===== src/rtl/stepdir_pkg.sv =====
// Purpose : shared types and helpers for the step/direction conditioner.
// Latency : n/a (package only).
// Backpressure: n/a (package only).
package stepdir_pkg;

    localparam int CNT_W_DEF = 16;

    typedef enum logic [1:0] {
        IDLE  = 2'd0,
        SETUP = 2'd1,
        HIGH  = 2'd2,
        LOW   = 2'd3
    } state_e;

    // One buffered step request waiting for the pulse engine.
    typedef struct packed {
        logic vld;
        logic dir;
    } slot_t;

    // Largest of two cycle counts, never below one: a zero-length timed
    // state would otherwise underflow the down-counter load value.
    function automatic int max_cycles(input int a, input int b);
        int m;
        m = (a > b) ? a : b;
        return (m < 1) ? 1 : m;
    endfunction

    // Position increment for one emitted pulse: forward +1, reverse -1.
    function automatic logic signed [31:0] step_delta(input logic fwd);
        return fwd ? 32'sd1 : -32'sd1;
    endfunction

endpackage


===== src/rtl/stepdir_timer.sv =====
// Purpose : shared down-counter timing every timed state of the conditioner.
// Latency : load takes effect next cycle; done is high while the count is zero.
// Backpressure: none; a load always wins over counting.
// Ports   : clk, rst_n, load (restart), load_val (cycles-1), done (count == 0).
module stepdir_timer
    import stepdir_pkg::*;
#(
    parameter int CNT_W = CNT_W_DEF
) (
    input  logic             clk,
    input  logic             rst_n,
    input  logic             load,
    input  logic [CNT_W-1:0] load_val,
    output logic             done
);

    logic [CNT_W-1:0] cnt_q;
    logic [CNT_W-1:0] cnt_d;

    always_comb begin
        cnt_d = cnt_q;
        if (load) begin
            cnt_d = load_val;
        end else if (cnt_q != '0) begin
            cnt_d = cnt_q - CNT_W'(1);
        end
    end

    always_ff @(posedge clk or negedge rst_n) begin
        if (!rst_n) begin
            cnt_q <= '0;
        end else begin
            cnt_q <= cnt_d;
        end
    end

    assign done = (cnt_q == '0);

endmodule


===== src/rtl/stepdir_conditioner.sv =====
// Purpose : turns raw step edges into driver-legal STP/DIR pulses with position count.
// Latency : STP rises 1 cycle after capture; DIR_SETUP_CYCLES more on a reversal.
// Backpressure: one pending step buffered; further requests dropped and flagged by overrun.
// Ports   : clk, rst_n, jointEnable, stepIn, dirIn -> STP, DIR, jointFeedback (signed
//           emitted pulse count), overrun (sticky dropped-request flag).
module stepdir_conditioner
    import stepdir_pkg::*;
#(
    parameter int DIR_SETUP_CYCLES = 50,
    parameter int STEP_HIGH_CYCLES = 100,
    parameter int STEP_LOW_CYCLES  = 100,
    parameter int DIR_HOLD_CYCLES  = 50,
    parameter int CNT_W            = CNT_W_DEF
) (
    input  logic               clk,
    input  logic               rst_n,
    input  logic               jointEnable,
    input  logic               stepIn,
    input  logic               dirIn,
    output logic               STP,
    output logic               DIR,
    output logic signed [31:0] jointFeedback,
    output logic               overrun
);

    // Counter load values are length-1: the timer sits on each value for one
    // cycle and the state exits on the cycle it reads zero.
    localparam logic [CNT_W-1:0] SETUP_LD =
        CNT_W'(max_cycles(DIR_SETUP_CYCLES, DIR_SETUP_CYCLES) - 1);
    localparam logic [CNT_W-1:0] HIGH_LD =
        CNT_W'(max_cycles(STEP_HIGH_CYCLES, STEP_HIGH_CYCLES) - 1);
    // The low phase doubles as the DIR hold window, so it covers both.
    localparam logic [CNT_W-1:0] LOW_LD =
        CNT_W'(max_cycles(STEP_LOW_CYCLES, DIR_HOLD_CYCLES) - 1);

    logic               step_in_q, step_in_d;
    slot_t              slot_q, slot_d;
    logic               overrun_q, overrun_d;
    state_e             state_q, state_d;
    logic               stp_q, stp_d;
    logic               dir_q, dir_d;
    logic signed [31:0] fb_q, fb_d;

    logic               step_req;
    logic               consume;
    logic               tmr_load;
    logic [CNT_W-1:0]   tmr_val;
    logic               tmr_done;

    assign step_req = stepIn & ~step_in_q;
    // A disabled joint never starts a new pulse; the slot is flushed instead.
    assign consume  = (state_q == IDLE) & slot_q.vld & jointEnable;

    // Pending slot and overrun bookkeeping.
    always_comb begin
        step_in_d = stepIn;
        slot_d    = slot_q;
        overrun_d = overrun_q;
        if (!jointEnable) begin
            slot_d    = '0;
            overrun_d = 1'b0;
        end else begin
            if (consume) begin
                slot_d.vld = 1'b0;
            end
            if (step_req) begin
                // Refilling the slot in the cycle it drains is not an overrun.
                if (slot_q.vld && !consume) begin
                    overrun_d = 1'b1;
                end else begin
                    slot_d = '{vld: 1'b1, dir: dirIn};
                end
            end
        end
    end

    // Pulse engine.
    always_comb begin
        state_d  = state_q;
        stp_d    = stp_q;
        dir_d    = dir_q;
        fb_d     = fb_q;
        tmr_load = 1'b0;
        tmr_val  = '0;
        unique case (state_q)
            IDLE: begin
                if (consume) begin
                    if (slot_q.dir != dir_q) begin
                        // DIR only ever moves here, so setup and hold are
                        // guaranteed by the SETUP and LOW phases around it.
                        dir_d    = slot_q.dir;
                        state_d  = SETUP;
                        tmr_load = 1'b1;
                        tmr_val  = SETUP_LD;
                    end else begin
                        stp_d    = 1'b1;
                        fb_d     = fb_q + step_delta(slot_q.dir);
                        state_d  = HIGH;
                        tmr_load = 1'b1;
                        tmr_val  = HIGH_LD;
                    end
                end
            end
            SETUP: begin
                if (tmr_done) begin
                    stp_d    = 1'b1;
                    fb_d     = fb_q + step_delta(dir_q);
                    state_d  = HIGH;
                    tmr_load = 1'b1;
                    tmr_val  = HIGH_LD;
                end
            end
            HIGH: begin
                if (tmr_done) begin
                    stp_d    = 1'b0;
                    state_d  = LOW;
                    tmr_load = 1'b1;
                    tmr_val  = LOW_LD;
                end
            end
            LOW: begin
                if (tmr_done) begin
                    state_d = IDLE;
                end
            end
            default: begin
                state_d = IDLE;
            end
        endcase
    end

    always_ff @(posedge clk or negedge rst_n) begin
        if (!rst_n) begin
            step_in_q <= 1'b0;
            slot_q    <= '0;
            overrun_q <= 1'b0;
            state_q   <= IDLE;
            stp_q     <= 1'b0;
            dir_q     <= 1'b0;
            fb_q      <= '0;
        end else begin
            step_in_q <= step_in_d;
            slot_q    <= slot_d;
            overrun_q <= overrun_d;
            state_q   <= state_d;
            stp_q     <= stp_d;
            dir_q     <= dir_d;
            fb_q      <= fb_d;
        end
    end

    stepdir_timer #(
        .CNT_W(CNT_W)
    ) u_timer (
        .clk     (clk),
        .rst_n   (rst_n),
        .load    (tmr_load),
        .load_val(tmr_val),
        .done    (tmr_done)
    );

    assign STP           = stp_q;
    assign DIR           = dir_q;
    assign jointFeedback = fb_q;
    assign overrun       = overrun_q;

endmodule


===== config.mk =====
export PLATFORM = asap7
export DESIGN_NAME = stepdir_conditioner
export DESIGN_NICKNAME = d
export VERILOG_FILES = /design/src/rtl/stepdir_pkg.sv /design/src/rtl/stepdir_timer.sv /design/src/rtl/stepdir_conditioner.sv
export SDC_FILE = /design/constraint.sdc
export NUM_CORES = 1
export LEC_CHECK = 0
export ABC_AREA = 1
export BUFFER_PORTS_ARGS = -buffer_cell BUFx4_ASAP7_75t_R
export CELL_PAD_IN_SITES_DETAIL_PLACEMENT = 2
export CELL_PAD_IN_SITES_GLOBAL_PLACEMENT = 2
export CORE_UTILIZATION = 44
export CORNER = BC
export DETAILED_ROUTE_END_ITERATION = 6
export HOLD_SLACK_MARGIN = 5.0
export PLACE_DENSITY = 0.95
export SYNTH_ARGS = -nofsm -noshare
export SYNTH_HDL_FRONTEND = slang
export SYNTH_SLANG_ARGS = --single-unit

===== constraint.sdc =====
# times in ps, capacitances in fF
create_clock -name clk -period 535 [get_ports clk]
set_input_delay 26.75 -clock clk [delete_from_list [all_inputs] [get_ports clk]]
set_output_delay 26.75 -clock clk [all_outputs]
set_load 5 [all_outputs]

==> results of run 1 <==
-- critical path: cells and delay by family, from the launching register on --
family | cells | cell delay, ps
buffers and inverters | 4 | 100
AOI/OAI and AO/OA | 5 | 98
DFF | 1 | 79
and+or+nand+nor | 2 | 57
xor gates and xnor gates | 1 | 18
-- layout make-up --
cell class / instances / area (um^2)
inverter: 95 / 4.29
clock inverter: 2 / 0.204
timing repair buffer: 47 / 4.65
tie: 56 / 2.45
sequential: 56 / 21.2
tap: 98 / 2.86
fill: 1226 / 88.5
clock buffer: 6 / 0.744
multi-input combinational: 469 / 52.3
-- placed cells by master (no fill, tap or decap), drive strengths merged --
cell,n
AND2,41
AND3,25
AND4,2
AO21,48
AOI21,48
BUF,53
DFFASRHQN,56
INV,97
MAJ,1
NAND2,70
NAND3,4
NOR2,64
NOR3,3
OA21,25
OA211,1
OAI21,45
OR2,3
OR3,2
TIEHI,56
XNOR2,6
XOR2,81
-- how the worst max path moves through the flow --
| stage | from | endpoint | slack (ps) | cells past startpoint |
|---|---|---|---|---|
| after floorplan | state_q[1] | jointFeedback[11] | 258 | 14 |
| after detailed placement | u_timer.cnt_q[0] | jointFeedback[16] | 152 | 10 |
| after global routing | state_q[1] | jointFeedback[16] | 142 | 12 |
| after CTS | u_timer.cnt_q[0] | jointFeedback[16] | 147 | 10 |
| final | state_q[1] | jointFeedback[16] | 157 | 12 |
| after global placement | u_timer.cnt_q[0] | jointFeedback[16] | 161 | 10 |
-- registers in the layout, indices dropped and copies added, names as in the netlist --
signal	cells
DIR	1
state_q	2
step_in_q	1
u_timer.cnt_q	16
STP	1
overrun	1
jointFeedback	32
slot_q	2
-- kinds of logic (layout without fill, tap and decap cells) --
logic type / after synthesis / after routing / share of synthesized area [%]
and+or+nand+nor: 214 / 214 / 25.5
AOI/OAI and AO/OA: 167 / 167 / 22.2
buffers and inverters: 112 / 150 / 7.81
xor gates and xnor gates: 87 / 87 / 17.6
DFF: 56 / 56 / 26.6
adders and majority gates: 1 / 1 / 0.165
other: 1 / 56 / 0.0548
-- per-stage QoR --
stage,area (um^2),instances
finish,88.7,829
global route,88.7,829
CTS,88.5,827
detailed placement,87.3,815
global placement,87.3,815
floorplan,82.2,693
-- per-layer routing --
layer,GRT usage (%),vias to the layer above,wire length [um]
M1,-,2127,-
M2,21.1,3220,717
M3,21.3,180,994
M4,1.57,36,86
M5,1.80,0,35
M6,0,0,0
M7,0,-,0
-- timing repair --
item	CTS	global route
hold buffers	4	2
setup endpoints to repair	0	0
resized for setup	0	0
endpoints found under the hold margin	59	2
setup buffers	0	0
==> key figures, run 1 <==
STA
  • Min Tclk post-route: 378 ps
  • Endpoints failing setup: 0
  • Final Hold Vio Count: 0
  • Final TNS setup: 0 ps
  • Slew headroom: 49.2%
  • Hold_ws: 2.17 ps
  • F_max: 2640 MHz
  • Setup Skew: 4.39 ps
  • Slew Viols, Final: 0
  • Slew @ Worst Pin: 162 ps
  • Tcrit/Tclk final: 70.7%
  • RSZ-0062 raised after global routing: false
  • Setup slack after layout: 157 ps

Placed design
  • Pre-CTS setup slack: 152 ps
  • Routability cong.: 0.612
  • Buffers on Ports: 39
  • DP HPWL: 1.44 mm

Final layout
  • Diode count: 0
  • Layout area overhead: 11.2%
  • Layout Nets: 735
  • Util after Layout: 50.0%
  • Share of layout cells above drive strength 1: 30.9%

Global routing
  • Total gr overflow: 0
  • Vias in the first global route: 5659
  • Global-route wire length before repair: 2.94 mm
  • All-Layer GR Usage: 9.52%
  • Largest net degree at the start of global routing: 57

Die
  • CORE AREA: 177 um^2
  • Die width: 15.5 um
  • Row count: 49
  • Die Area: 239 um^2
  • Starting Density: 45.0%
  • Ports: 40
  • Die Ht: 15.5 um

Synthesis
  • Post-synth top flop: DFFASRHQNx1
  • Area leader, netlist: DFFASRHQNx1
  • Post-synth top area share: 26.6%
  • Register area share after synthesis: 26.6%
  • Yosys reg bits: 56
  • Post-synth top cells: INVx1 (91), XOR2x2 (75), NAND2x1 (63)
  • Ys Warns: 1
  • Mapped Area: 79.8 um^2
  • Most frequent cell after synthesis: INVx1
  • Fraction of registers with async set/reset: 100%
  • Library cells used by synthesis: 35
  • Mapped Cells: 638
  • Syn_area_per_cell: 0.125 um^2
  • Top cells by area, synth: DFFASRHQNx1 (27%), XOR2x2 (15%), AOI21x1 (7.0%)

Min path
  • Min-Delay Path Class: in2async

Critical path
  • FF-to-FF End: jointFeedback[16]
  • Startpoint Class: flop
  • WS Path Type: reg2reg
  • Crit end category: flop
  • Reg2Reg Depth: 12
  • Critical-path cell list: INVx5, OAI21x1, NAND2x2, INVx1, AO21x1, INVx1, AO21x1, INVx1, NAND2x2, AO21x1, XOR2x1, AO21x2
  • Crit path max fanout: 23
  • CP Data Required Time: 570 ps
  • CP max-delay cell: DFFASRHQNx1
  • CP peak stage delay: 79 ps
  • Reg-to-reg critical path startpoint: state_q[1]
  • FF-to-FF setup slack: 157 ps
  • CP arrival: 413 ps

Detailed routing
  • Post-DR wirelength/cell: 2.21 um
  • Drt first pass iters: 4
  • Via count: 5563
  • Post-DRT Antenna Nets: 0
  • Total wire length: 1.83 mm
  • DRC Markers: 0
  • 1st-iter DRT viols: 133
  • Vias per cell: 6.71

CTS
  • TritonCTS clock tree: built
  • Number of buffers created by CTS: 5
  • Clock latency on the worst-skew pair: 48 ps
  • CTS HTree Levels: 2
  • CTS clk-pin slew, worst paths: 25 ps
  • CTS sink count: 56
  • Clk root buf: BUFx4
  • CTS Buffer Depth: 2

Status
  • Status: finished clean

Flow run
  • Max_cap viols: 0
Power of run 1 is not shown: default switching activity piles up to over one toggle a cycle in this logic, so the estimate is an artifact.
==> run 2, diff against run 1 <==
--- a/config.mk
+++ b/config.mk
@@ -5,15 +5,15 @@
 export SDC_FILE = /design/constraint.sdc
 export NUM_CORES = 1
 export LEC_CHECK = 0
-export ABC_AREA = 1
+export ABC_AREA = 0
 export BUFFER_PORTS_ARGS = -buffer_cell BUFx4_ASAP7_75t_R
 export CELL_PAD_IN_SITES_DETAIL_PLACEMENT = 2
 export CELL_PAD_IN_SITES_GLOBAL_PLACEMENT = 2
-export CORE_UTILIZATION = 44
+export CORE_UTILIZATION = 41
 export CORNER = BC
 export DETAILED_ROUTE_END_ITERATION = 6
 export HOLD_SLACK_MARGIN = 5.0
-export PLACE_DENSITY = 0.95
+export PLACE_DENSITY = 0.94
 export SYNTH_ARGS = -nofsm -noshare
 export SYNTH_HDL_FRONTEND = slang
 export SYNTH_SLANG_ARGS = --single-unit
==> constraint.sdc (replaced) <==
# times in ps, capacitances in fF
create_clock -name clk -period 378 [get_ports clk]
set_input_delay 18.9 -clock clk [delete_from_list [all_inputs] [get_ports clk]]
set_output_delay 18.9 -clock clk [all_outputs]
set_load 5 [all_outputs]
==> run 2 against run 1 <==
Critical path depth is 3 lower. First-iteration DRC count fell by 0.75%. Synthesized cell count is 12% lower. Area after synthesis shrank 8.6%. Largest cell class unchanged. Highest routed layer unchanged.
==> key figures, run 2 <==
Status
  • Status: finished clean

Critical path
  • Startpoint Class: flop
  • CP Data Required Time: 413 ps (-157 ps)
  • Crit path max fanout: 13 (-43%)
  • WS Path Type: reg2reg
  • CP arrival: 346 ps (-67 ps)
  • FF-to-FF setup slack: 67 ps (-90 ps)
  • Crit end category: flop
  • Critical path depth in cells: 9 (-3)
  • CP top delay family: simple AND/OR/NAND/NOR gates
  • CP peak stage delay: 68 ps (-11 ps)
  • Reg2Reg Depth: 9 (-3)
  • CP max-delay cell: DFFASRHQNx1
  • Critical-path cell list: INVx4, OR3x2, BUFx3, AO21x1, AO22x2, OAI22x1, AND3x1, OR4x1, AND4x1
  • FF-to-FF End: jointFeedback[25]
  • CP Buf/Inv Count: 2 (-2)
  • Reg-to-reg critical path startpoint: state_q[1]
  • Critical Path Source: state_q[1]

CTS
  • Number of buffers created by CTS: 5 (unchanged)
  • TritonCTS clock tree: built
  • CTS sink count: 56 (unchanged)
  • Clock latency on the worst-skew pair: 50 ps (about the same)
  • CTS Buffer Depth: 2 (unchanged)
  • CTS HTree Levels: 2 (unchanged)
  • Clk root buf: BUFx4
  • Post-CTS Resized: 0 (unchanged)
  • CTS clk-pin slew, worst paths: 27 ps (+2 ps)
  • Post-CTS Setup Bufs: 0 (unchanged)

Global routing
  • Largest net degree at the start of global routing: 32 (-44%)
  • Global-route wire length before repair: 2.86 mm (-2.7%)
  • All-Layer GR Usage: 9.59% (+0.064 points)
  • Total gr overflow: 0 (unchanged)
  • Vias in the first global route: 5435 (-4.0%)

Die
  • Starting Density: 41.5% (-3.5 points)
  • Die Ht: 15.3 um (-0.83%)
  • Row count: 49 (unchanged)
  • Ports: 40 (unchanged)
  • Die Area: 235 um^2 (-1.7%)
  • CORE AREA: 176 um^2 (-0.81%)
  • Die width: 15.3 um (-0.83%)

Synthesis
  • Post-synth top flop: DFFASRHQNx1
  • Fraction of registers with async set/reset: 100% (unchanged)
  • Most frequent cell after synthesis: DFFASRHQNx1
  • Mapped Area: 72.9 um^2 (-8.6%)
  • Area leader, netlist: DFFASRHQNx1
  • Ys Warns: 1 (unchanged)
  • Top cells by area, synth: DFFASRHQNx1 (29%), XNOR2x2 (7.5%), AO21x1 (5.4%)
  • Syn_area_per_cell: 0.130 um^2 (+4.0%)
  • Yosys reg bits: 56 (unchanged)
  • Register area share after synthesis: 29.1% (+2.5 points)
  • Library cells used by synthesis: 47 (+34%)
  • Mapped Cells: 561 (-12%)
  • Post-synth top cells: DFFASRHQNx1 (56), INVx1 (53), AO21x1 (45)
  • Post-synth top area share: 29.1% (+2.5 points)

Final layout
  • Util after Layout: 45.7% (-4.4 points)
  • Layout Nets: 634 (-14%)
  • Fin cells: 728 (-12%)
  • Share of layout cells above drive strength 1: 31.4% (+0.51 points)
  • Diode count: 0 (unchanged)
  • Max reg flops: 32 (unchanged)
  • Fillers: 1140 (-7.0%)
  • Layout area overhead: 10.2%
  • Most frequent cells in the layout: DFFASRHQNx1 (56), TIEHIx1 (56), INVx1 (53)

STA
  • F_max: 3210 MHz (+22%)
  • Slew Viols, Final: 0 (unchanged)
  • Tcrit/Tclk final: 82.3% (+12 points)
  • RSZ-0062 raised after global routing: false
  • Final Hold Vio Count: 0 (unchanged)
  • Endpoints failing setup: 0 (unchanged)
  • Setup Skew: 5.06 ps (+0.663 ps)
  • Final TNS setup: 0 ps (unchanged)
  • Slew @ Worst Pin: 101 ps (-61.0 ps)
  • Min Tclk post-route: 311 ps (-67.1 ps)
  • Hold_ws: 9.35 ps (+7.18 ps)
  • Slew headroom: 68.3% (+19 points)

Min path
  • Worst Hold End: step_in_q
  • Hold Path Origin: stepIn
  • Worst hold stages: 4
  • Min-Delay Path Class: in2reg

Detailed routing
  • Via count: 5662 (+1.8%)
  • Total wire length: 1.82 mm (-0.55%)
  • Vias per cell: 7.78 (+16%)
  • Drt first pass iters: 4 (unchanged)
  • Post-DR wirelength/cell: 2.51 um (+13%)
  • DRC Markers: 0 (unchanged)
  • 1st-iter DRT viols: 132 (-0.75%)
  • Post-DRT Antenna Nets: 0 (unchanged)

Pwr
  • Total power: 0.369 mW
  • Static leakage: 53.2 nW
  • Pwr Density: 4600 nW/um^2
  • Maximum vdd drop: 2.00 mV

Placed design
  • DP Cell Count: 709 (-13%)
  • Buffers on Ports: 39 (unchanged)
  • DP HPWL: 1.33 mm (-7.9%)
  • Routability cong.: 0.555 (-9.4%)

Flow run
  • Max_cap viols: 0 (unchanged)
==> run 2: timing repair <==
action	4_1_cts	5_1_grt
hold endpoints to repair	60	0
setup endpoints to repair	0	0
hold buffers	11	0
==> run 2: metal layers <==
layer	GRT usage, %	routed length (um)	vias up	part of all wire, %
M7	0	0	-	0
M6	0	0	0	0
M5	1.60	28	0	1.5
M4	1.95	149	30	8.2
M3	20.5	953	337	52
M2	22.2	693	3225	38
M1	-	-	2070	-
==> run 2: cell type report <==
cell class / instances / area, um^2 / area share (%)
flip-flops and latches: 56 / 21.2 / 26.4
clock inverters: 3 / 0.525 / 0.654
inverters: 55 / 2.46 / 3.07
tie cells: 56 / 2.45 / 3.05
repair buffers: 57 / 5.45 / 6.79
multi-input cells: 398 / 44.8 / 55.8
clock buffers: 5 / 0.510 / 0.635
well taps: 98 / 2.86 / 3.56
==> run 2: report_power, final <==
group / switching, mW / internal (mW)
registers: 0.00107 / 0.173
logic: 0.0409 / 0.0253
clock network: 0.0881 / 0.0407
==> run 2: worst max-delay path by stage <==
stage | to | slack, ps
2_1_floorplan | jointFeedback[26] | 117
3_3_place_gp | jointFeedback[28] | 79
3_5_place_dp | jointFeedback[25] | 74
4_1_cts | jointFeedback[25] | 69
5_1_grt | jointFeedback[21] | 57
6_report | jointFeedback[25] | 67
==> run 2: logic make-up (layout without fill, tap and decap cells) <==
| family | Yosys count | after routing | synth area share (%) |
|---|---|---|---|
| other cells | 1 | 56 | 0.0600 |
| buf+inv | 106 | 120 | 9.34 |
| simple gates | 209 | 209 | 28.4 |
| flops | 56 | 56 | 29.1 |
| xor+xnor | 47 | 47 | 10.6 |
| compound gates | 142 | 142 | 22.5 |
==> run 2: stage by stage <==
step	setup slack (ps)	cell area [um^2]
finish	66.9	80.3
CTS	69.4	80.3
detailed placement	74.5	78.5
global placement	78.9	78.5
global route	56.7	80.3
floorplan	117	75.3
==> run 2: worst reg2reg max path: stages (launching register included) <==
cell,delay (ps)
DFFASRHQNx1,68
INVx4,14
OR3x2,38
BUFx3,32
AO21x1,24
AO22x2,22
OAI22x1,29
AND3x1,34
OR4x1,15
AND4x1,21
No activity file was read; power rests on OpenSTA's default activity.
==> run 3, diff against run 2 <==
--- a/config.mk
+++ b/config.mk
@@ -5,7 +5,7 @@
 export SDC_FILE = /design/constraint.sdc
 export NUM_CORES = 1
 export LEC_CHECK = 0
-export ABC_AREA = 0
+export ABC_AREA = 1
 export BUFFER_PORTS_ARGS = -buffer_cell BUFx4_ASAP7_75t_R
 export CELL_PAD_IN_SITES_DETAIL_PLACEMENT = 2
 export CELL_PAD_IN_SITES_GLOBAL_PLACEMENT = 2
==> constraint.sdc (replaced) <==
# times in ps, capacitances in fF
create_clock -name clk -period 310 [get_ports clk]
set_input_delay 15.5 -clock clk [delete_from_list [all_inputs] [get_ports clk]]
set_output_delay 15.5 -clock clk [all_outputs]
set_load 5 [all_outputs]
==> run 3 against run 2 <==
First-iteration DRC count fell by 39%. Routed wire length rose by 9.3%. Hold slack got worse by 0.18 ps. Critical path depth rose by 5. Sequential share of layout area fell by 3.0 points. Utilization rose by 1.6 points. Via count rose by 2.1%. Worst setup slack got worse by 66 ps. Global-route usage fell by 0.060 points. Clock-buffer cell count did not move. Register-to-register slack got worse by 66 ps. Critical path type unchanged. Fmax rose by 0.74%.
==> key figures, run 3 (same netlist as run 1, synthesis figures left out) <==
CTS
  • TritonCTS clock tree: built
  • CTS clk-pin slew, worst paths: 25 ps (-2 ps)
  • CTS sink count: 56 (unchanged)
  • Number of buffers created by CTS: 5 (unchanged)
  • Clk root buf: BUFx4
  • CTS Buffer Depth: 2 (unchanged)
  • Clock latency on the worst-skew pair: 47 ps (-2 ps)
  • CTS HTree Levels: 2 (unchanged)

Min path
  • Min-Delay Path Class: in2reg
  • Worst hold stages: 3 (-1)

STA
  • Endpoints failing setup: 0 (unchanged)
  • Setup slack after layout: 1.21 ps (-65.7 ps)
  • F_max: 3240 MHz (+0.74%)
  • Setup Skew: 4.64 ps (-0.417 ps)
  • Tcrit/Tclk final: 99.6% (+17 points)
  • Final TNS setup: 0 ps (unchanged)
  • Hold_ws: 9.17 ps (-0.183 ps)
  • Final Hold Vio Count: 0 (unchanged)
  • Slew Viols, Final: 0 (unchanged)
  • Slew headroom: 47.4% (-21 points)
  • Min Tclk post-route: 309 ps (-2.30 ps)
  • Slew @ Worst Pin: 168 ps (+67.0 ps)

Status
  • Status: finished clean

Placed design
  • Routability cong.: 0.581 (+4.7%)
  • DP Cell Count: 829 (+17%)
  • Buffers on Ports: 39 (unchanged)
  • DP HPWL: 1.54 mm (+16%)
  • Pre-CTS setup slack: -0.770 ps (-75.2 ps)

Detailed routing
  • Post-DR wirelength/cell: 2.34 um (-6.6%)
  • Post-DRT Antenna Nets: 0 (unchanged)
  • Vias per cell: 6.79 (-13%)
  • 1st-iter DRT viols: 81 (-39%)
  • Total wire length: 1.99 mm (+9.3%)
  • Via count: 5783 (+2.1%)
  • Drt first pass iters: 3 (-1)
  • DRC Markers: 0 (unchanged)

Global routing
  • Vias in the first global route: 5727 (+5.4%)
  • Global-route wire length before repair: 3.02 mm (+5.5%)
  • Total gr overflow: 0 (unchanged)
  • Largest net degree at the start of global routing: 48 (+50%)
  • All-Layer GR Usage: 9.53% (-0.060 points)

Final layout
  • Share of layout cells above drive strength 1: 32.8% (+1.4 points)
  • Fillers: 1272 (+12%)
  • Diode count: 0 (unchanged)
  • Commonest non-fill, non-tap cell in the layout: INVx1
  • Sequential cell area: 21.2 um^2 (unchanged)
  • Most frequent cells in the layout: INVx1 (91), XOR2x2 (75), NAND2x1 (63)
  • Layout area overhead: 13.4%
  • Layout Nets: 755 (+19%)
  • Max reg flops: 32 (unchanged)
  • Area of the multi-input gates: 52.3 um^2 (+17%)
  • Fin cells: 852 (+17%)

Die
  • Ports: 40 (unchanged)
  • CORE AREA: 191 um^2 (+8.7%)
  • Starting Density: 41.7% (+0.25 points)
  • Die Ht: 15.9 um (+4.0%)
  • Die width: 15.9 um (+4.0%)
  • Die Area: 254 um^2 (+8.1%)
  • Row count: 51 (+4.1%)

Critical path
  • Startpoint Class: flop
  • Crit path max fanout: 33 (+20)
  • Crit end category: flop
  • WS Path Type: reg2reg
  • CP arrival: 343 ps (-3 ps)
  • CP Data Required Time: 344 ps (-69 ps)
  • Reg2Reg Depth: 14 (+5)

Flow run
  • Max_cap viols: 0 (unchanged)
## run 3: critical path, stage by stage (launching register included)
cell	delay, ps
DFFASRHQNx1	46
BUFx6f	18
INVx5	8
OAI21x1	13
NAND2x2	19
BUFx12f	18
XOR2x2	40
NOR2x2	15
AND2x4	20
NAND2x1	15
NOR2x1	13
OAI21x1	9
NAND2x1	9
XOR2x2	21
AOI21x1	8
## run 3: per-layer routing
metal	GRT usage, %	part of all wire (%)	routed length (um)	vias up
M5	1.51	1.7	33	0
M2	20.6	38	756	3373
M7	0	0	0	-
M3	21.9	55	1090	213
M6	0	0	0	0
M4	1.64	5.7	114	34
M1	-	-	-	2163
## run 3: final timing paths
check                            start           endpoint  slack (ps)
setup / recovery            state_q[1]  jointFeedback[31]           1
hold / removal             jointEnable          slot_q[0]           9
setup reg to reg            state_q[1]  jointFeedback[31]           1
hold reg to reg                    STP                STP          50
max in group asynchronous        rst_n  jointFeedback[21]         226
min in group asynchronous        rst_n  jointFeedback[17]          21
## run 3: layout make-up
type	instances	share of cell area, %
timing repair buffer	67	7.19
multi-input combinational	469	57.9
tap	102	3.29
clock inverter	2	0.161
sequential	56	23.5
tie	56	2.71
clock buffer	5	0.564
inverter	95	4.74
## run 3: timing repair
item | CTS | global route
hold buffers | 11 | 0
endpoints found under the setup margin | 1 | 5
gates resized for setup | 0 | 3
setup buffers | 2 | 3
pin swaps | 0 | 3
endpoints found under the hold margin | 60 | 0
## run 3: stage by stage
| stage | instance area [um^2] | util [%] |
|---|---|---|
| after global placement | 88.3 | 46.2 |
| after detailed placement | 88.3 | 46.2 |
| after floorplan | 82.2 | - |
| final | 90.4 | 47.3 |
| after global routing | 90.4 | 47.3 |
| after CTS | 90.0 | 47.1 |
Power of run 3 is left out for the same reason.
